This run uses the IHP SG13G2 PDK with a modified .lib file. The gates' delay, capacitance and power values were changed, so the results differ from those of the original IHP SG13G2. The other PDK files (.lef, .gds, wire RC) are unchanged.

## src/rtl/alu_wide_sequencer.sv

```systemverilog
// Issue stage in front of a W-bit combinational ALU: runs 2W-bit operations as two
// W-bit beats (low word first, carry chained) or a single beat for narrow operations.
module alu_wide_sequencer #(
   parameter int unsigned W = 32
) (
   input  logic            clk,
   input  logic            rst_n,
   input  logic            in_valid,
   output logic            in_ready,
   input  logic [2*W-1:0]  in_opA,
   input  logic [2*W-1:0]  in_opB,
   input  logic [3:0]      in_S,
   input  logic            in_M,
   input  logic            in_Cin,
   input  logic            in_narrow,
   output logic [W-1:0]    alu_opA,
   output logic [W-1:0]    alu_opB,
   output logic [3:0]      alu_S,
   output logic            alu_M,
   output logic            alu_Cin,
   input  logic [W-1:0]    alu_DO,
   input  logic            alu_C,
   input  logic            alu_V,
   input  logic            alu_N,
   input  logic            alu_Z,
   output logic            out_valid,
   input  logic            out_ready,
   output logic [2*W-1:0]  out_DO,
   output logic            out_C,
   output logic            out_V,
   output logic            out_N,
   output logic            out_Z
);

   localparam int unsigned W2 = 2 * W;

   typedef enum logic [1:0] {IDLE, LO, HI, DONE} state_t;

   state_t          state;
   state_t          state_nxt;
   logic [W2-1:0]   opa_q;
   logic [W2-1:0]   opb_q;
   logic [3:0]      s_q;
   logic            m_q;
   logic            cin_q;
   logic            narrow_q;
   logic            carry_lo;
   logic            z_lo;
   logic            accept_c;

   // Ready is combinational so a held result can retire and a new op enter on one edge
   assign in_ready = (state == IDLE) | ((state == DONE) & out_ready);
   assign accept_c = in_valid & in_ready;

   always_ff @(posedge clk or negedge rst_n) begin
      if (!rst_n) state <= IDLE;
      else        state <= state_nxt;
   end

   always_comb begin
      state_nxt = state;
      case (state)
         IDLE:    if (accept_c) state_nxt = LO;
         LO:      state_nxt = narrow_q ? DONE : HI;
         HI:      state_nxt = DONE;
         DONE:    if (out_ready) state_nxt = in_valid ? LO : IDLE;
         default: state_nxt = IDLE;
      endcase
   end

   always_comb begin
      alu_opA = '0;
      alu_opB = '0;
      alu_S   = '0;
      alu_M   = 1'b0;
      alu_Cin = 1'b0;
      case (state)
         LO: begin
            alu_opA = opa_q[W-1:0];
            alu_opB = opb_q[W-1:0];
            alu_S   = s_q;
            alu_M   = m_q;
            alu_Cin = cin_q;
         end
         HI: begin
            alu_opA = opa_q[W2-1:W];
            alu_opB = opb_q[W2-1:W];
            alu_S   = s_q;
            alu_M   = m_q;
            alu_Cin = carry_lo;
         end
         default: ;
      endcase
   end

   // Operand capture and result assembly; out_valid tracks entry into DONE
   always_ff @(posedge clk or negedge rst_n) begin
      if (!rst_n) begin
         opa_q     <= '0;
         opb_q     <= '0;
         s_q       <= '0;
         m_q       <= 1'b0;
         cin_q     <= 1'b0;
         narrow_q  <= 1'b0;
         carry_lo  <= 1'b0;
         z_lo      <= 1'b0;
         out_valid <= 1'b0;
         out_DO    <= '0;
         out_C     <= 1'b0;
         out_V     <= 1'b0;
         out_N     <= 1'b0;
         out_Z     <= 1'b0;
      end else begin
         out_valid <= (state_nxt == DONE);
         if (accept_c) begin
            opa_q    <= in_opA;
            opb_q    <= in_opB;
            s_q      <= in_S;
            m_q      <= in_M;
            cin_q    <= in_Cin;
            narrow_q <= in_narrow;
         end
         case (state)
            LO: begin
               out_DO[W-1:0] <= alu_DO;
               carry_lo      <= alu_C;
               z_lo          <= alu_Z;
               if (narrow_q) begin
                  out_DO[W2-1:W] <= '0;
                  out_C          <= alu_C;
                  out_V          <= alu_V;
                  out_N          <= alu_N;
                  out_Z          <= alu_Z;
               end
            end
            HI: begin
               out_DO[W2-1:W] <= alu_DO;
               out_C          <= alu_C;
               out_V          <= alu_V;
               out_N          <= alu_N;
               out_Z          <= z_lo & alu_Z;
            end
            default: ;
         endcase
      end
   end

endmodule

```

## config.mk

```make
export PLATFORM = ihp-sg13g2
export DESIGN_NAME = alu_wide_sequencer
export DESIGN_NICKNAME = d
export VERILOG_FILES = /design/src/rtl/alu_wide_sequencer.sv
export SDC_FILE = /design/constraint.sdc
export NUM_CORES = 1
export LEC_CHECK = 0
export ABC_AREA = 1
export BUFFER_PORTS_ARGS = -buffer_cell sg13g2_buf_2
export CORE_MARGIN = 25
export CORE_UTILIZATION = 30
export DETAILED_ROUTE_END_ITERATION = 6
export GPL_ROUTABILITY_DRIVEN = 0
export LIB_FILES = /design/modified/sg13g2_stdcell_typ_1p20V_25C.lib
export PLACE_DENSITY_LB_ADDON = 0.08
export SYNTH_ARGS = -nofsm -noshare
export SYNTH_HDL_FRONTEND = slang
export SYNTH_SLANG_ARGS = --single-unit
```

## constraint.sdc

```tcl
create_clock -name clk -period 0.8 [get_ports clk]
set_input_delay 0.08 -clock clk [delete_from_list [all_inputs] [get_ports clk]]
set_output_delay 0.08 -clock clk [all_outputs]
set_load 0.01 [all_outputs]
```

## ihp-sg13g2_excerpts/config.mk

```make
# Excerpt of ihp-sg13g2/config.mk
# The design's config.mk overrides what is set with ?=.
export DONT_USE_CELLS += \
sg13g2_lgcp_1 \
sg13g2_sighold \
sg13g2_slgcp_1 \
sg13g2_dfrbp_2
export MIN_ROUTING_LAYER    ?= Metal2
export MAX_ROUTING_LAYER    ?= Metal5
```

## ihp-sg13g2_excerpts/tech.lef

```lef
# Excerpt of ihp-sg13g2/lef/sg13g2_tech.lef
LAYER Metal2
  TYPE ROUTING ;
  DIRECTION VERTICAL ;
  PITCH 0.48 ;
  WIDTH 0.20 ;
END Metal2
LAYER Metal3
  TYPE ROUTING ;
  DIRECTION HORIZONTAL ;
  PITCH 0.42 ;
  WIDTH 0.20 ;
END Metal3
LAYER Metal4
  TYPE ROUTING ;
  DIRECTION VERTICAL ;
  PITCH 0.48 ;
  WIDTH 0.20 ;
END Metal4
LAYER Metal5
  TYPE ROUTING ;
  DIRECTION HORIZONTAL ;
  PITCH 0.42 ;
  WIDTH 0.20 ;
END Metal5
# Excerpt of ihp-sg13g2/lef/sg13g2_stdcell.lef
SITE CoreSite
  CLASS CORE ;
  SIZE 0.48 BY 3.78 ;
END CoreSite
```

## ihp-sg13g2_excerpts/setRC.tcl

```tcl
# Excerpt of ihp-sg13g2/setRC.tcl
# kohm/um and pF/um, for estimates until the routed wires are extracted.
set_layer_rc -layer Metal2 -resistance 2.53519E-03 -capacitance 1.69121E-04
set_layer_rc -layer Metal3 -resistance 1.54329E-03 -capacitance 1.82832E-04
set_layer_rc -layer Metal4 -resistance 6.31424E-04 -capacitance 1.66454E-04
set_layer_rc -layer Metal5 -resistance 6.84051E-04 -capacitance 8.57431E-05
set_wire_rc -signal -resistance 2.07259E-03 -capacitance 1.73072E-04
set_wire_rc -clock -resistance 2.48603E-03 -capacitance 1.44812E-04
```

## ihp-sg13g2_excerpts/modified/cells.lib

```liberty
/* modified .lib: these are not the original PDK's values */
/* An excerpt, not the whole library; the values are the modified ones that the flow read. It holds,
   for a selection of cell families, the type with the most instances after synthesis (run 1). Some
   cells of the worst setup path after layout (run 1) are included. Delay tables are given for some
   arcs of that path, cut to the rows and columns near its slews and loads. Further tables are
   examples, with their first few index points only. Other cells, attributes and tables are omitted.
   */
/* /design/modified/sg13g2_stdcell_typ_1p20V_25C.lib (modified) */
library (sg13g2_stdcell_typ_1p20V_25C) {
  delay_model : table_lookup;
  capacitive_load_unit (1,pf);
  leakage_power_unit : "1pW";
  time_unit : "1ns";
  voltage_unit : "1V";
  input_threshold_pct_fall : 50;
  input_threshold_pct_rise : 50;
  nom_voltage : 1.2;
  output_threshold_pct_fall : 50;
  output_threshold_pct_rise : 50;
  slew_lower_threshold_pct_fall : 20;
  slew_lower_threshold_pct_rise : 20;
  slew_upper_threshold_pct_fall : 80;
  slew_upper_threshold_pct_rise : 80;
  power_lut_template (POWER_7x7ds1) {
    variable_1 : input_transition_time;
    variable_2 : total_output_net_capacitance;
  }
  lu_table_template (TIMING_DELAY_7x7ds1) {
    variable_1 : input_net_transition;
    variable_2 : total_output_net_capacitance;
  }
  power_lut_template (passive_POWER_7x1ds1) {
    variable_1 : input_transition_time;
  }
  cell (sg13g2_a21oi_1) {
    area : 9.072;
    cell_leakage_power : 51.5147;
    pin (Y) {
      direction : "output";
      function : "!((A1*A2)+B1)";
      timing () {
        related_pin : "A1";
        timing_sense : negative_unate;
        timing_type : combinational;
        cell_rise (TIMING_DELAY_7x7ds1) {
          index_1 ("0.0186, 0.0966, 0.174");
          index_2 ("0.001, 0.0234, 0.039");
          values ( \
            "0.0248624, 0.0947126, 0.14243", \
            "0.0385033, 0.111916, 0.159858", \
            "0.0459704, 0.12638, 0.174932" \
          );
        }
      }
    }
    pin (A1) {
      direction : "input";
      capacitance : 0.00397837;
    }
    pin (A2) {
      direction : "input";
      capacitance : 0.00402533;
    }
    pin (B1) {
      direction : "input";
      capacitance : 0.00379934;
    }
  }
  cell (sg13g2_buf_2) {
    area : 9.072;
    cell_leakage_power : 94.4034;
    pin (X) {
      direction : "output";
      function : "A";
    }
    pin (A) {
      direction : "input";
      capacitance : 0.00293357;
    }
  }
  cell (sg13g2_buf_8) {
    area : 23.5872;
    pin (X) {
      direction : "output";
      function : "A";
      timing () {
        related_pin : "A";
        timing_sense : positive_unate;
        timing_type : combinational;
        cell_fall (TIMING_DELAY_7x7ds1) {
          index_1 ("0.0186, 0.0966");
          index_2 ("0.001, 0.1872");
          values ( \
            "0.0422373, 0.0861513", \
            "0.0671327, 0.111857" \
          );
        }
      }
    }
    pin (A) {
      direction : "input";
      capacitance : 0.00959367;
    }
  }
  cell (sg13g2_dfrbpq_1) {
    area : 48.9888;
    cell_leakage_power : 331.835;
    pin (Q) {
      direction : "output";
      function : "IQ";
    }
    pin (CLK) {
      direction : "input";
      capacitance : 0.00271429;
      internal_power () {
        rise_power (passive_POWER_7x1ds1) {
          index_1 ("0.0186, 0.0966");
          values ( \
            "0.013698, 0.013219" \
          );
        }
      }
    }
    pin (D) {
      direction : "input";
      capacitance : 0.00139123;
    }
    pin (RESET_B) {
      direction : "input";
      capacitance : 0.00498493;
    }
    ff (IQ,IQN) {
      clear : "RESET_B'";
      clocked_on : "CLK";
      next_state : "D";
    }
  }
  cell (sg13g2_dfrbpq_2) {
    area : 50.8032;
    pin (Q) {
      direction : "output";
      function : "IQ";
      timing () {
        related_pin : "CLK";
        timing_sense : non_unate;
        timing_type : rising_edge;
        cell_rise (TIMING_DELAY_7x7ds1) {
          index_1 ("0.0186, 0.0966");
          index_2 ("0.001, 0.0468");
          values ( \
            "0.0887639, 0.1268", \
            "0.108665, 0.146696" \
          );
        }
      }
    }
    pin (CLK) {
      direction : "input";
      capacitance : 0.00272348;
    }
    pin (D) {
      direction : "input";
      capacitance : 0.00139481;
    }
    pin (RESET_B) {
      direction : "input";
      capacitance : 0.00502811;
    }
    ff (IQ,IQN) {
      clear : "RESET_B'";
      clocked_on : "CLK";
      next_state : "D";
    }
  }
  cell (sg13g2_inv_1) {
    area : 5.4432;
    cell_leakage_power : 48.5125;
    pin (Y) {
      direction : "output";
      function : "!(A)";
    }
    pin (A) {
      direction : "input";
      capacitance : 0.00301082;
    }
  }
  cell (sg13g2_inv_4) {
    area : 10.8864;
    pin (Y) {
      direction : "output";
      function : "!(A)";
      timing () {
        related_pin : "A";
        timing_sense : negative_unate;
        timing_type : combinational;
        cell_fall (TIMING_DELAY_7x7ds1) {
          index_1 ("0.0186, 0.0966");
          index_2 ("0.001, 0.0936, 0.156");
          values ( \
            "0.012849, 0.0569703, 0.084485", \
            "0.0252644, 0.0929648, 0.122897" \
          );
        }
      }
    }
    pin (A) {
      direction : "input";
      capacitance : 0.0117822;
    }
  }
  cell (sg13g2_nand2_1) {
    area : 7.2576;
    cell_leakage_power : 55.247;
    pin (Y) {
      direction : "output";
      function : "!(A*B)";
      timing () {
        related_pin : "A";
        timing_sense : negative_unate;
        timing_type : combinational;
        cell_rise (TIMING_DELAY_7x7ds1) {
          index_1 ("0.0186, 0.0966, 0.174");
          index_2 ("0.001, 0.0234");
          values ( \
            "0.0122677, 0.0469046", \
            "0.023601, 0.069937", \
            "0.0292568, 0.0881863" \
          );
        }
      }
      internal_power () {
        related_pin : "B";
        rise_power (POWER_7x7ds1) {
          index_1 ("0.0186, 0.0966");
          index_2 ("0.001, 0.0234");
          values ( \
            "0.00182224, 0.00196007", \
            "0.00167973, 0.0018329" \
          );
        }
      }
    }
    pin (A) {
      direction : "input";
      capacitance : 0.00337654;
    }
    pin (B) {
      direction : "input";
      capacitance : 0.0034844;
    }
  }
  cell (sg13g2_nor2_1) {
    area : 7.2576;
    cell_leakage_power : 40.6325;
    pin (Y) {
      direction : "output";
      function : "!(A+B)";
    }
    pin (A) {
      direction : "input";
      capacitance : 0.00343597;
    }
    pin (B) {
      direction : "input";
      capacitance : 0.00329854;
    }
  }
  cell (sg13g2_nor2_2) {
    area : 10.8864;
    pin (Y) {
      direction : "output";
      function : "!(A+B)";
      timing () {
        related_pin : "B";
        timing_sense : negative_unate;
        timing_type : combinational;
        cell_rise (TIMING_DELAY_7x7ds1) {
          index_1 ("0.0186, 0.0966");
          index_2 ("0.0234, 0.039, 0.0648");
          values ( \
            "0.063563, 0.092784, 0.140647", \
            "0.0852749, 0.115152, 0.16335" \
          );
        }
      }
    }
    pin (A) {
      direction : "input";
      capacitance : 0.00655775;
    }
    pin (B) {
      direction : "input";
      capacitance : 0.00633288;
    }
  }
  cell (sg13g2_o21ai_1) {
    area : 9.072;
    cell_leakage_power : 58.2544;
    pin (Y) {
      direction : "output";
      function : "!((A1+A2)*B1)";
      timing () {
        related_pin : "A1";
        timing_sense : negative_unate;
        timing_type : combinational;
        cell_rise (TIMING_DELAY_7x7ds1) {
          index_1 ("0.0186, 0.0966, 0.174");
          index_2 ("0.001, 0.0234");
          values ( \
            "0.0494627, 0.165484", \
            "0.0705577, 0.189464", \
            "0.0842742, 0.209986" \
          );
        }
      }
      internal_power () {
        related_pin : "B1";
        rise_power (POWER_7x7ds1) {
          index_1 ("0.0186, 0.0966, 0.174");
          index_2 ("0.001, 0.0234");
          values ( \
            "0.00127734, 0.0016647", \
            "0.00116167, 0.00148667", \
            "0.0012735, 0.00137757" \
          );
        }
      }
    }
    pin (A1) {
      direction : "input";
      capacitance : 0.003911;
    }
    pin (A2) {
      direction : "input";
      capacitance : 0.0038751;
    }
    pin (B1) {
      direction : "input";
      capacitance : 0.00372317;
    }
  }
}
```

Results with the modified .lib:
After elaboration in Yosys (flattened, before gate mapping) --
Cells that the tools add are included.
Storage, ports and cells: flip-flop bits (word level) 208, input port bits 175, output and inout port bits 140, word-level logic and storage cells 49
Operators by class: eq/ne operators 5, muxes and demuxes 20, bitwise logic cells 4, reduce and logical (&&, ||, !) cells 4
Operator list (number):
- 32-bit case mux with 2 select lines | 3
- 32-bit 2-to-1 mux | 1
- 1-bit case mux with 2 select lines | 5
- 2-bit case mux with 4 select lines | 1
- 1-bit 2-to-1 mux | 7
- 2-bit equality test (second input constant) | 3
- 2-bit 2-to-1 mux | 2
- 4-bit 2-to-1 mux | 1
- 1-bit AND | 3
- 2-bit by 1-bit equality test with 1-bit output (second input constant) | 1
- 2-bit logical NOT | 1
- 2-bit inequality test (second input constant) | 1
- 2-bit AND reduction | 1
- 2-bit nonzero test | 1
- 2-bit OR reduction | 1
- 1-bit bitwise OR | 1

Longest topological paths before layout --
Gate-level depths: netlist (run 1).
word-level depth 7, mapped depth 8, depth with buffers taken out 6

Least setup slack after synthesis (run 1) --
Ideal clock, no wire load.
path kind register to output, start register state[1], end output alu_opA[0], arrival time 0.452 ns, data required time 0.720 ns, setup slack 0.268 ns, stages on the path, launching flop included 8, path buffers 3, path through dfrbpq_1 -> inv_2 -> nor2_2 -> buf_8 -> inv_4 -> buf_16 -> buf_8 -> o21ai_1
Between the ends: word-level cells in the longest chain between the ends 2, elaborated cells between the ends (all ways) 3, those cells by class eq/ne (2); mux (1)
Ends and longest elaborated chain:
- start: declaration | line 39 | state_t state;
- start signal: assignment | line 57 | else state <= state_nxt;
- 2-bit equality test / 2-bit by 1-bit equality test with 1-bit output (equally long branches) | line 77 | case (state)
- 32-bit case mux with 2 select lines (*) | line 77
- end: declaration | line 16 | output logic [W-1:0] alu_opA,
Every way passes the cells marked *; elsewhere a longest branch is shown, timed or not.

Worst setup path in the final report (run 1) --
start register state[1], end output alu_opA[19]
Same word-level chain as after synthesis.

The excerpt's cells in the synthesized netlist (run 1) --
Cells by type:
- nand2_1 | number 412, area 2990.1 sq um
- dfrbpq_1 | number 208, area 10189.7 sq um
- inv_1 | number 102, area 555.2 sq um
- o21ai_1 | number 66, area 598.8 sq um
- buf_2 | number 41, area 372.0 sq um
- a21oi_1 | number 34, area 308.4 sq um
- nor2_1 | number 33, area 239.5 sq um
- buf_8 | number 20, area 471.7 sq um
- nor2_2 | number 3, area 32.7 sq um
- inv_4 | number 1, area 10.9 sq um
- types not in the excerpt (9) | number 201, area 1919.6 sq um
- all cells | number 1121, area 17688.6 sq um

Cell delays on the worst setup path of the routed design (run 1) --
With extracted wires. A load is pins plus wire; the timer also models wire resistance, so a delay can differ from the table's value at that load.
Launch: path kind register to output, clock arrival at the launching flip-flop 0.1963 ns
Arc by arc:
- dfrbpq_2 | pins CLK->Q, edges rise->rise, wire delay to the input 0.0000 ns, input slew 0.0177 ns, fanout 3, load capacitance 0.0188 pF, arc delay 0.1032 ns, output arrival 0.2995 ns
- inv_4 | pins A->Y, edges rise->fall, wire delay to the input 0.0002 ns, input slew 0.0268 ns, fanout 2, load capacitance 0.0108 pF, arc delay 0.0191 ns, output arrival 0.3188 ns
- nor2_2 | pins B->Y, edges fall->rise, wire delay to the input 0.0001 ns, input slew 0.0123 ns, fanout 3, load capacitance 0.0308 pF, arc delay 0.0756 ns, output arrival 0.3944 ns
- inv_8 | pins A->Y, edges rise->fall, wire delay to the input 0.0002 ns, input slew 0.0896 ns, fanout 8, load capacitance 0.1168 pF, arc delay 0.0600 ns, output arrival 0.4546 ns
- buf_1 | pins A->X, edges fall->fall, wire delay to the input 0.0017 ns, input slew 0.0545 ns, fanout 1, load capacitance 0.0114 pF, arc delay 0.0628 ns, output arrival 0.5192 ns
- buf_8 | pins A->X, edges fall->fall, wire delay to the input 0.0001 ns, input slew 0.0299 ns, fanout 7, load capacitance 0.0521 pF, arc delay 0.0571 ns, output arrival 0.5764 ns
- o21ai_1 | pins A1->Y, edges fall->rise, wire delay to the input 0.0015 ns, input slew 0.0231 ns, fanout 1, load capacitance 0.0089 pF, arc delay 0.0916 ns, output arrival 0.6695 ns
- buf_2 | pins A->X, edges rise->rise, wire delay to the input 0.0001 ns, input slew 0.0880 ns, fanout 1, load capacitance 0.0165 pF, arc delay 0.0759 ns, output arrival 0.7455 ns
At the end point: arrival time 0.7458 ns, data required time 0.7200 ns, setup slack -0.0258 ns

Results with the modified .lib:
==> PnR_summary.wiki, run 1 <==
{| class="wikitable"
! Metric !! Value
|-
| Count of boundary I/O pins || 315
|-
| Routed vias || 9231
|-
| Launch instance of the worst register-to-register path || state[1]
|-
| Synth Warn # || 1
|-
| Least setup slack across all paths after layout || -0.02576 ns
|-
| Clock transition at the registers of the reported paths || 0.02 ns
|-
| Detailed router's first-iteration violation count || 398
|-
| Row cnt || 63
|-
| Post-Synthesis Cell Area || 17690 um^2
|-
| Simple-Gate Fraction of Synth Area || 27.73%
|-
| Max-Cap Viols || 0
|-
| Final-layout setup total negative slack || -0.08599 ns
|-
| Layout-stage area growth over the synthesis result || 47.29%
|-
| Clock latency reported for the late side of the worst-skew pair || 0.20 ns
|-
| Number of antenna-violating nets in the routed design || 0
|-
| Tap Count || 0
|-
| Crit Path Category || flop to output pin
|-
| Die H || 292.8 um
|-
| Violations in the final reports || setup timing
|-
| Complex-gate fraction of the synthesized area || 5.211%
|-
| Critical-path cell list || inv_4, nor2_2, inv_8, buf_1, buf_8, o21ai_1, buf_2
|-
| Fraction of final layout cells with drive strength greater than 1 || 25.54%
|-
| Final HPWL from detailed placement || 40500 um
|-
| Sort of element at the end of the critical path || output pin
|-
| Number of detailed-route iterations in the first pass || 4
|-
| Xor/xnor cell area share of the yosys netlist || 0%
|-
| Post-synthesis sequential area ratio || 57.61%
|-
| Flip-flop and latch area || 10190 um^2
|-
| Width of the die || 292.8 um
|-
| Max VDD drop || 0.05068 V
|-
| Wire length of the first global-routing pass || 74710 um
|-
| Total routing usage reported by global routing || 7.647%
|-
| Vias in the first global route || 10105
|-
| Routed length per instance || 28.94 um
|-
| Filler cell count in the final layout || 3531
|-
| Total core area || 57610 um^2
|-
| Gate count of the mapped netlist || 1121
|-
| Initial antenna violation count || 0
|-
| # clock sinks || 208
|-
| Total placed cells including tap cells || 1536
|-
| Multiplexer area fraction after synthesis || 0%
|-
| Measured slew at the worst slew-check pin || 0.1560 ns
|-
| Setup-failing EPs final || 10
|-
| Startpoint kind of the worst setup timing path || flop
|-
| Synthesized flop and latch total || 208
|-
| Rel. slew slack || 93.78%
|-
| Most area-hungry cell type in the Yosys netlist || dfrbpq_1
|-
| Critical path peak fanout || 8
|-
| Root buffer selected by CTS || buf_8
|-
| Minimum setup slack after placement || 0.07808 ns
|-
| Worst-path cell with the longest stage delay || dfrbpq_2
|-
| Achievable clock frequency || 1211 MHz
|-
| Fin Clk Skew || 0.005173 ns
|-
| Die Footprint || 85740 um^2
|-
| Pwr Total || 55.04 mW
|-
| Number of buffers added by the clock tree synthesis step || 31
|-
| Top-area cell type share of the netlist area || 57.61%
|-
| Result of the run || finished with violations
|-
| Longest individual stage delay on the worst path || 0.10 ns
|-
| Number of buffers inserted by port buffering || 314
|-
| Critical path required time || 0.72 ns
|-
| Leakage power of the design || 1344 nW
|-
| Max-fanout violation count || 0
|-
| Shortest period the worst path allows || 0.8258 ns
|-
| Overflow left after global routing || 0
|-
| Hold crit path type || primary input to asynchronous set/reset pin
|-
| Launching instance or port of the critical path || state[1]
|-
| Unrepaired setup endpoints after global routing || yes
|-
| CTS tree || built
|-
| Initial Utilization || 30.70%
|-
| Slack of the worst reg-to-reg path || 0.09 ns
|-
| Remaining DRCs || 0
|-
| Largest net degree at the start of global routing || 9
|-
| Cell Pwr Density || 2112 nW/um^2
|-
| Final clock period utilization by the worst path || 103.2%
|-
| Main synth FF type || dfrbpq_1
|-
| Critical path data arrival time || 0.75 ns
|-
| Final cell count without fillers || 1758
|-
| Antenna diode instance count || 0
|-
| # H-tree levels || 2
|-
| Synthesized area divided by synthesized cell count || 15.78 um^2
|-
| Total nets after synthesis || 1296
|-
| Number of nets at the end of the flow || 1933
|-
| Combinational family with the most area after synthesis || simple AND/OR/NAND/NOR gates
|-
| Wire length reported by the detailed router || 50870 um
|-
| Final-report hold violation count || 0
|-
| Total count of max-transition violations in the final report || 0
|-
| Via density per instance || 5.251
|-
| Dominant cells by area after synthesis || dfrbpq_1 (58%), nand2_1 (17%), nand3_1 (8.8%)
|-
| Buffers from clock root to sink, at most || 3
|-
| Area occupied by multi-input gates || 5895 um^2
|-
| Yosys cell types || 19
|}
registers in the layout (all words and copies together), names as in the netlist:
name,cells
z_lo,1
out_valid,1
opb_q,64
out_C,1
cin_q,1
out_Z,1
narrow_q,1
out_V,1
opa_q,64
out_N,1
out_DO,64
state,2
m_q,1
s_q,4
carry_lo,1
worst max-delay path, delay by kind of cell, from the launching register on:
| family | cells | cell delay, ns |
|---|---|---|
| and+or+nand+nor | 1 | 0.08 |
| AOI/OAI and AO/OA | 1 | 0.09 |
| buffers and inverters | 5 | 0.28 |
| DFF | 1 | 0.10 |
worst paths after layout:
kind,endpoint,depth (start not counted)
setup reg to reg,out_DO[27],8
setup / recovery,alu_opA[19],7
max in group asynchronous,opb_q[36],4
hold / removal,opb_q[55],1
min in group clk,state[1],4
hold reg to reg,opa_q[47],2
cell families (layout without fill, tap and decap cells):
kind of cell	count (synthesis)	after routing
flops	208	208
simple gates	628	628
compound gates	101	101
buf+inv	184	821
cell type report:
class	instances	share of cell area [%]
clock buffers	33	5.328
inverters	105	2.277
multi-input cells	729	22.63
flip-flops and latches	208	39.13
repair buffers	683	30.64
metrics by stage:
| stage | hold slack, ns | util [%] | instance area, um^2 |
|---|---|---|---|
| after floorplan | 0.1296 | - | 17690 |
| after CTS | 0.02696 | 44.94 | 25890 |
| final | 0.05459 | 45.22 | 26050 |
| after global placement | 0.1415 | 36.55 | 21050 |
| after global routing | 0.03022 | 45.22 | 26050 |
| after detailed placement | 0.1426 | 36.56 | 21060 |
layer usage:
layer	track usage [%]	vias up	wire (um)	share of wire, %
Metal5	0	-	0	0
Metal4	0	0	398	0.78
Metal3	12.97	72	23910	47
Metal2	18.10	4181	26560	52
Metal1	-	4978	-	-
cells in the mapped netlist (5+ instances only):
library cell,n
inv_1,102
buf_2,41
buf_8,20
nor2b_1,5
buf_4,11
a21oi_1,34
dfrbpq_1,208
nand2_1,412
o21ai_1,66
buf_1,6
nand3_1,171
nor2_1,33
power by group:
part / switching [mW] / internal, mW / total (mW)
registers: 1.76 / 25.9 / 27.7
logic: 8.97 / 8.37 / 17.3
clock network: 3.18 / 6.82 / 10.0
total: 13.9 / 41.1 / 55.0
cell usage in the layout, fill, tap and decap left out, drive strengths merged:
cell	synthesis	layout
dfrbpq	208	208
o21ai	66	66
nor2b	5	5
buf	79	545
dlygate4sd3	0	171
nand3b	1	1
nand3	171	171
nand2	415	415
nor2	36	36
inv	105	105
a21oi	35	35
repair_timing:
action	CTS	global route
endpoints found under the hold margin	204	0
gates cloned	0	0
setup buffers	20	3
resized for setup	68	21
endpoints found under the setup margin	71	80
hold buffers	171	0
pin swaps	7	9
(Power assumes the default switching activity.)
==> inputs of run 2 (changes only) <==
Settings changed: RECOVER_POWER set to 100.
Clock period 0.8 ns to 0.9 ns, I/O delays scaled along.
Results with the modified .lib:
==> PnR_summary.wiki, run 2 (synthesis gave the netlist of run 1 again) <==
{| class="wikitable"
! Metric !! Value
|-
| Result of the run || finished clean (was finished with violations)
|-
| Commonest cells after routing, fill and taps aside || nand2_1 (412), buf_2 (260), buf_1 (211) (was nand2_1 (394), buf_2 (344), dfrbpq_1 (206))
|-
| Total count of max-transition violations in the final report || 0 (unchanged)
|-
| Crit Path Category || flop to output pin (unchanged)
|-
| Final cell count without fillers || 1732 (was 1758)
|-
| Sequential cell fraction of total power || 52.6% (was 50.3%)
|-
| Critical path peak fanout || 7 (was 8)
|-
| Fraction of final layout cells with drive strength greater than 1 || 18.71% (was 25.54%)
|-
| Root buffer selected by CTS || buf_8 (unchanged)
|-
| Leading cell type in the layout, fill and taps excluded || nand2_1 (unchanged)
|-
| Relative contribution of combinational cells to total power || 28.4% (was 31.5%)
|-
| Total core area || 57610 um^2 (unchanged)
|-
| Initial antenna violation count || 0 (unchanged)
|-
| Width of the die || 292.8 um (unchanged)
|-
| Vias in the first global route || 10130 (was 10105)
|-
| Total net switching power || 11.88 mW (was 13.91 mW)
|-
| Hold_ws || 0.01903 ns (was 0.05459 ns)
|-
| Row cnt || 63 (unchanged)
|-
| Via density per instance || 5.282 (was 5.251)
|-
| Wire length of the first global-routing pass || 73080 um (was 74710 um)
|-
| Max-Cap Viols || 0 (unchanged)
|-
| Number of detailed-route iterations in the first pass || 4 (unchanged)
|-
| # clock sinks || 208 (unchanged)
|-
| Total placed cells including tap cells || 1528 (was 1536)
|-
| Longest individual stage delay on the worst path || 0.12 ns (was 0.10 ns)
|-
| Number of nets at the end of the flow || 1907 (was 1933)
|-
| Shortest period the worst path allows || 0.8462 ns
|-
| Worst-path cell with the longest stage delay || o21ai_1 (was dfrbpq_2)
|-
| Antenna diode instance count || 0 (unchanged)
|-
| Sort of element at the end of the critical path || output pin (unchanged)
|-
| Final HPWL from detailed placement || 39970 um (was 40500 um)
|-
| Critical path required time || 0.81 ns (was 0.72 ns)
|-
| Post-layout util || 43.34% (was 45.22%)
|-
| Final-report hold violation count || 0 (unchanged)
|-
| Internal || 34.71 mW (was 41.13 mW)
|-
| Measured slew at the worst slew-check pin || 0.2097 ns (was 0.1560 ns)
|-
| Unrepaired setup endpoints after global routing || yes (unchanged)
|-
| Largest net degree at the start of global routing || 9 (unchanged)
|-
| Critical path data arrival time || 0.76 ns (was 0.75 ns)
|-
| Switching fraction of total power || 25.51% (was 25.27%)
|-
| Hold crit path type || primary input to flop (was primary input to asynchronous set/reset pin)
|-
| Wire length reported by the detailed router || 50080 um (was 50870 um)
|-
| Setup-failing EPs final || 0 (was 10)
|-
| Tap Count || 0 (unchanged)
|-
| Fin Clk Skew || 0.006625 ns (was 0.005173 ns)
|-
| Die H || 292.8 um (unchanged)
|-
| Biggest registers after layout || opa_q (64), opb_q (64), out_DO (64) (unchanged)
|-
| Number of buffers inserted by port buffering || 314 (unchanged)
|-
| Rel. slew slack || 91.64% (was 93.78%)
|-
| Critical-path cell list || inv_4, nor2_2, inv_4, buf_8, buf_1, o21ai_1, buf_2 (was inv_4, nor2_2, inv_8, buf_1, buf_8, o21ai_1, buf_2)
|-
| Cell Pwr Density || 1866 nW/um^2 (was 2112 nW/um^2)
|-
| Layout-stage area growth over the synthesis result || 41.14% (was 47.29%)
|-
| Pwr Total || 46.59 mW (was 55.04 mW)
|-
| Max VDD drop || 0.1106 V (was 0.05068 V)
|-
| # H-tree levels || 2 (unchanged)
|-
| Remaining DRCs || 0 (unchanged)
|-
| Total routing usage reported by global routing || 7.525% (was 7.647%)
|-
| Number of antenna-violating nets in the routed design || 0 (unchanged)
|-
| Cell type with the highest occurrence count on the critical path || inv_4
|-
| Routed length per instance || 28.91 um (was 28.94 um)
|-
| Overflow left after global routing || 0 (unchanged)
|-
| Buffers from clock root to sink, at most || 3 (unchanged)
|-
| Die Footprint || 85740 um^2 (unchanged)
|-
| Count of boundary I/O pins || 315 (unchanged)
|-
| Clock latency reported for the late side of the worst-skew pair || 0.20 ns (about the same)
|-
| Final clock period utilization by the worst path || 94.03%
|-
| CTS tree || built (unchanged)
|-
| Initial Utilization || 30.70% (unchanged)
|-
| Clock group share of total power || 19.0% (was 18.2%)
|-
| Leakage power of the design || 1372 nW (was 1344 nW)
|-
| Number of buffers added by the clock tree synthesis step || 31 (unchanged)
|-
| Detailed router's first-iteration violation count || 381 (was 398)
|-
| Routed vias || 9149 (was 9231)
|-
| Max-fanout violation count || 0 (unchanged)
|-
| Clock transition at the registers of the reported paths || 0.02 ns (about the same)
|-
| Startpoint kind of the worst setup timing path || flop (unchanged)
|-
| Achievable clock frequency || 1182 MHz
|}
[run 2: path summary, 6_finish.rpt]
kind / depth (start not counted) / startpoint / slack, ns / to
worst max-delay path: 7 / state[1] / 0.05 / alu_opA[9]
worst min-delay path: 3 / in_opA[59] / 0.02 / opa_q[59]
worst max register to register: 8 / state[1] / 0.18 / out_DO[44]
worst min register to register: 2 / opa_q[48] / 0.14 / opa_q[48]
max in group asynchronous: 4 / rst_n / 0.25 / out_DO[35]
min in group asynchronous: 1 / rst_n / 0.10 / opb_q[55]
[run 2: cell type report]
| type | instances | area [um^2] |
|---|---|---|
| Multi-Input combinational cell | 729 | 5826 |
| Clock buffer | 33 | 1388 |
| Timing Repair Buffer | 657 | 6975 |
| Fill cell | 3594 | 32640 |
| Inverter | 105 | 584.2 |
| Sequential cell | 208 | 10190 |
[run 2: per-layer routing]
metal   routed length [um]  global-route usage, %  share of wire [%]
Metal5                   0                      0                  0
Metal4                 602                0.08048                1.2
Metal3               24100                  13.18                 48
Metal2               25380                  17.20                 51
[run 2: worst max-delay path, delay by kind of cell (launching register included)]
kind | cells | cell delay (ns)
buffers and inverters | 5 | 0.27
AOI/OAI and AO/OA | 1 | 0.12
DFF | 1 | 0.11
and+or+nand+nor | 1 | 0.05
[run 2: metrics by stage]
step	TNS, ns	area [um^2]	worst slack (ns)
floorplan	0	17690	0.3581
global placement	0	20920	0.1766
detailed placement	0	20920	0.1564
CTS	0	25060	0.0007545
global route	-0.1223	24970	-0.02840
finish	0	24970	0.05376
[run 2: power by group through the flow]
stage	combinational (mW)	sequential, mW	clock [mW]
finish	13.2	24.5	8.84
CTS	13.6	24.6	8.98
floorplan	7.56	24.5	0
global placement	13.0	24.7	0
global route	14.9	24.9	9.30
detailed placement	13.0	24.6	0
[run 2: repair_timing]
item | CTS | global route
hold endpoints to repair | 200 | 0
gates resized for setup | 9 | 15
setup endpoints to repair | 40 | 43
gates cloned | 0 | 0
hold buffers | 167 | 0
setup buffers | 1 | 3
pin swaps | 2 | 8
==> inputs of run 3 (changes only) <==
Settings changed: CORE_MARGIN 25 to 17.
Results with the modified .lib:
==> PnR_summary.wiki, run 3 (synthesis gave the netlist of run 1 again) <==
{| class="wikitable"
! Metric !! Value
|-
| Result of the run || finished clean (unchanged)
|-
| Number of nets at the end of the flow || 1917 (was 1907)
|-
| Hold_ws || 0.02458 ns (was 0.01903 ns)
|-
| Leading cell type in the layout, fill and taps excluded || nand2_1 (unchanged)
|-
| Shortest period the worst path allows || 0.8297 ns (was 0.8462 ns)
|-
| Die H || 276.8 um (was 292.8 um)
|-
| Die Footprint || 76630 um^2 (was 85740 um^2)
|-
| Number of detailed-route iterations in the first pass || 4 (unchanged)
|-
| Achievable clock frequency || 1205 MHz (was 1182 MHz)
|-
| Flip-flop and latch area || 10190 um^2 (unchanged)
|-
| Clock transition at the registers of the reported paths || 0.02 ns (about the same)
|-
| Detailed router's first-iteration violation count || 376 (was 381)
|-
| Root buffer selected by CTS || buf_8 (unchanged)
|-
| Initial Utilization || 30.64% (was 30.70%)
|-
| Unrepaired setup endpoints after global routing || yes (unchanged)
|-
| Vias in the first global route || 10107 (was 10130)
|-
| Leakage power of the design || 1366 nW (was 1372 nW)
|-
| Rel. slew slack || 92.75% (was 91.64%)
|-
| Final-report hold violation count || 0 (unchanged)
|-
| Max VDD drop || 0.08999 V (was 0.1106 V)
|-
| Final clock period utilization by the worst path || 92.18% (was 94.03%)
|-
| Measured slew at the worst slew-check pin || 0.1817 ns (was 0.2097 ns)
|-
| Filler cell count in the final layout || 3590 (was 3594)
|-
| Wire length reported by the detailed router || 47600 um (was 50080 um)
|-
| Initial antenna violation count || 0 (unchanged)
|-
| Critical path data arrival time || 0.74 ns (was 0.76 ns)
|-
| Critical path peak fanout || 7 (unchanged)
|-
| Largest net degree at the start of global routing || 9 (unchanged)
|-
| Total core area || 57730 um^2 (was 57610 um^2)
|-
| Total placed cells including tap cells || 1525 (was 1528)
|-
| Biggest registers after layout || opa_q (64), opb_q (64), out_DO (64) (unchanged)
|-
| Cell Pwr Density || 1867 nW/um^2 (was 1866 nW/um^2)
|-
| Routed vias || 9180 (was 9149)
|-
| Max-fanout violation count || 0 (unchanged)
|-
| Layout-stage area growth over the synthesis result || 43.19% (was 41.14%)
|-
| Startpoint kind of the worst setup timing path || flop (unchanged)
|-
| Width of the die || 276.8 um (was 292.8 um)
|-
| Max-Cap Viols || 0 (unchanged)
|-
| Commonest cells after routing, fill and taps aside || nand2_1 (410), buf_2 (271), dfrbpq_1 (206) (was nand2_1 (412), buf_2 (260), buf_1 (211))
|-
| Count of boundary I/O pins || 315 (unchanged)
|-
| Setup-failing EPs final || 0 (unchanged)
|-
| Total routing usage reported by global routing || 8.069% (was 7.525%)
|-
| Hold crit path type || primary input to flop (unchanged)
|-
| Crit Path Category || flop to output pin (unchanged)
|-
| Tap Count || 0 (unchanged)
|-
| Area occupied by multi-input gates || 5833 um^2 (was 5826 um^2)
|-
| Fraction of final layout cells with drive strength greater than 1 || 19.80% (was 18.71%)
|-
| Post-layout util || 43.88% (was 43.34%)
|-
| Overflow left after global routing || 0 (unchanged)
|-
| Final cell count without fillers || 1742 (was 1732)
|-
| # clock sinks || 208 (unchanged)
|-
| # H-tree levels || 2 (unchanged)
|-
| Buffers from clock root to sink, at most || 3 (unchanged)
|-
| Number of antenna-violating nets in the routed design || 0 (unchanged)
|-
| Antenna diode instance count || 0 (unchanged)
|-
| Clock latency reported for the late side of the worst-skew pair || 0.20 ns (about the same)
|-
| Wire length of the first global-routing pass || 72170 um (was 73080 um)
|-
| Sort of element at the end of the critical path || output pin (unchanged)
|-
| Final HPWL from detailed placement || 36870 um (was 39970 um)
|-
| Row cnt || 63 (unchanged)
|-
| Number of buffers inserted by port buffering || 314 (unchanged)
|-
| Routed length per instance || 27.33 um (was 28.91 um)
|-
| Critical path required time || 0.81 ns (about the same)
|-
| CTS tree || built (unchanged)
|-
| Pwr Total || 47.30 mW (was 46.59 mW)
|-
| Fin Clk Skew || 0.004832 ns (was 0.006625 ns)
|-
| Via density per instance || 5.270 (was 5.282)
|-
| Total count of max-transition violations in the final report || 0 (unchanged)
|-
| Number of buffers added by the clock tree synthesis step || 31 (unchanged)
|-
| Remaining DRCs || 0 (unchanged)
|}
==> run 3: cell types whose count changed in the layout (fill, tap and decap cells not counted), sizes merged <==
| cell | previous run | this run |
|---|---|---|
| buf | 523 | 530 |
| dlygate4sd3 | 167 | 170 |
==> run 3: what timing repair did <==
| action | 4_1_cts | 5_1_grt |
|---|---|---|
| hold buffers | 170 | 0 |
| pin swaps | 5 | 5 |
| hold endpoints to repair | 203 | 0 |
| resized for setup | 20 | 32 |
| setup buffers | 1 | 13 |
| endpoints found under the setup margin | 48 | 52 |
==> run 3: final cells by class <==
type	count	share of cell area, %
Clock buffer	33	5.480
Inverter	105	2.307
Multi-Input combinational cell	729	23.03
Sequential cell	208	40.24
Timing Repair Buffer	667	28.94
==> run 3: path summary, 6_finish.rpt <==
kind / startpoint / to / slack [ns] / cells past startpoint
max in group asynchronous: rst_n / opb_q[19] / 0.25 / 4
hold / removal: alu_Z / z_lo / 0.02 / 3
hold reg to reg: opb_q[32] / opb_q[32] / 0.14 / 2
setup / recovery: state[0] / alu_opA[27] / 0.07 / 8
min in group asynchronous: rst_n / out_DO[47] / 0.19 / 2
setup reg to reg: state[0] / opb_q[21] / 0.21 / 9
==> run 3: stage by stage <==
step           instance area (um^2)  setup WS [ns]  TNS [ns]
6_report                      25330        0.07034         0
3_3_place_gp                  20970         0.1807         0
4_1_cts                       25210     0.00009853         0
3_5_place_dp                  20970         0.1607         0
5_1_grt                       25330       -0.02129  -0.07425
2_1_floorplan                 17690         0.3581         0
==> run 3: critical path: stages, from the launching register on <==
cell and delay (ns):
dfrbpq_2 0.11, inv_2 0.02, nor2_2 0.09, buf_8 0.08, buf_16 0.05, buf_16 0.04
nand2_2 0.02, o21ai_1 0.05, buf_2 0.08
==> run 3: power by group <==
part	switching, mW	internal, mW
clock	2.82	6.06
combinational	7.61	6.24
sequential	1.52	23.1
total	11.9	35.4
==> run 3: metal layers <==
layer / wire length, um / vias to the layer above / global-route usage [%] / part of all wire [%]
Metal1: - / 4936 / - / -
Metal2: 25220 / 4212 / 19.26 / 53
Metal3: 22130 / 32 / 13.56 / 46
Metal4: 251 / 0 / 0 / 0.53
Metal5: 0 / - / 0 / 0
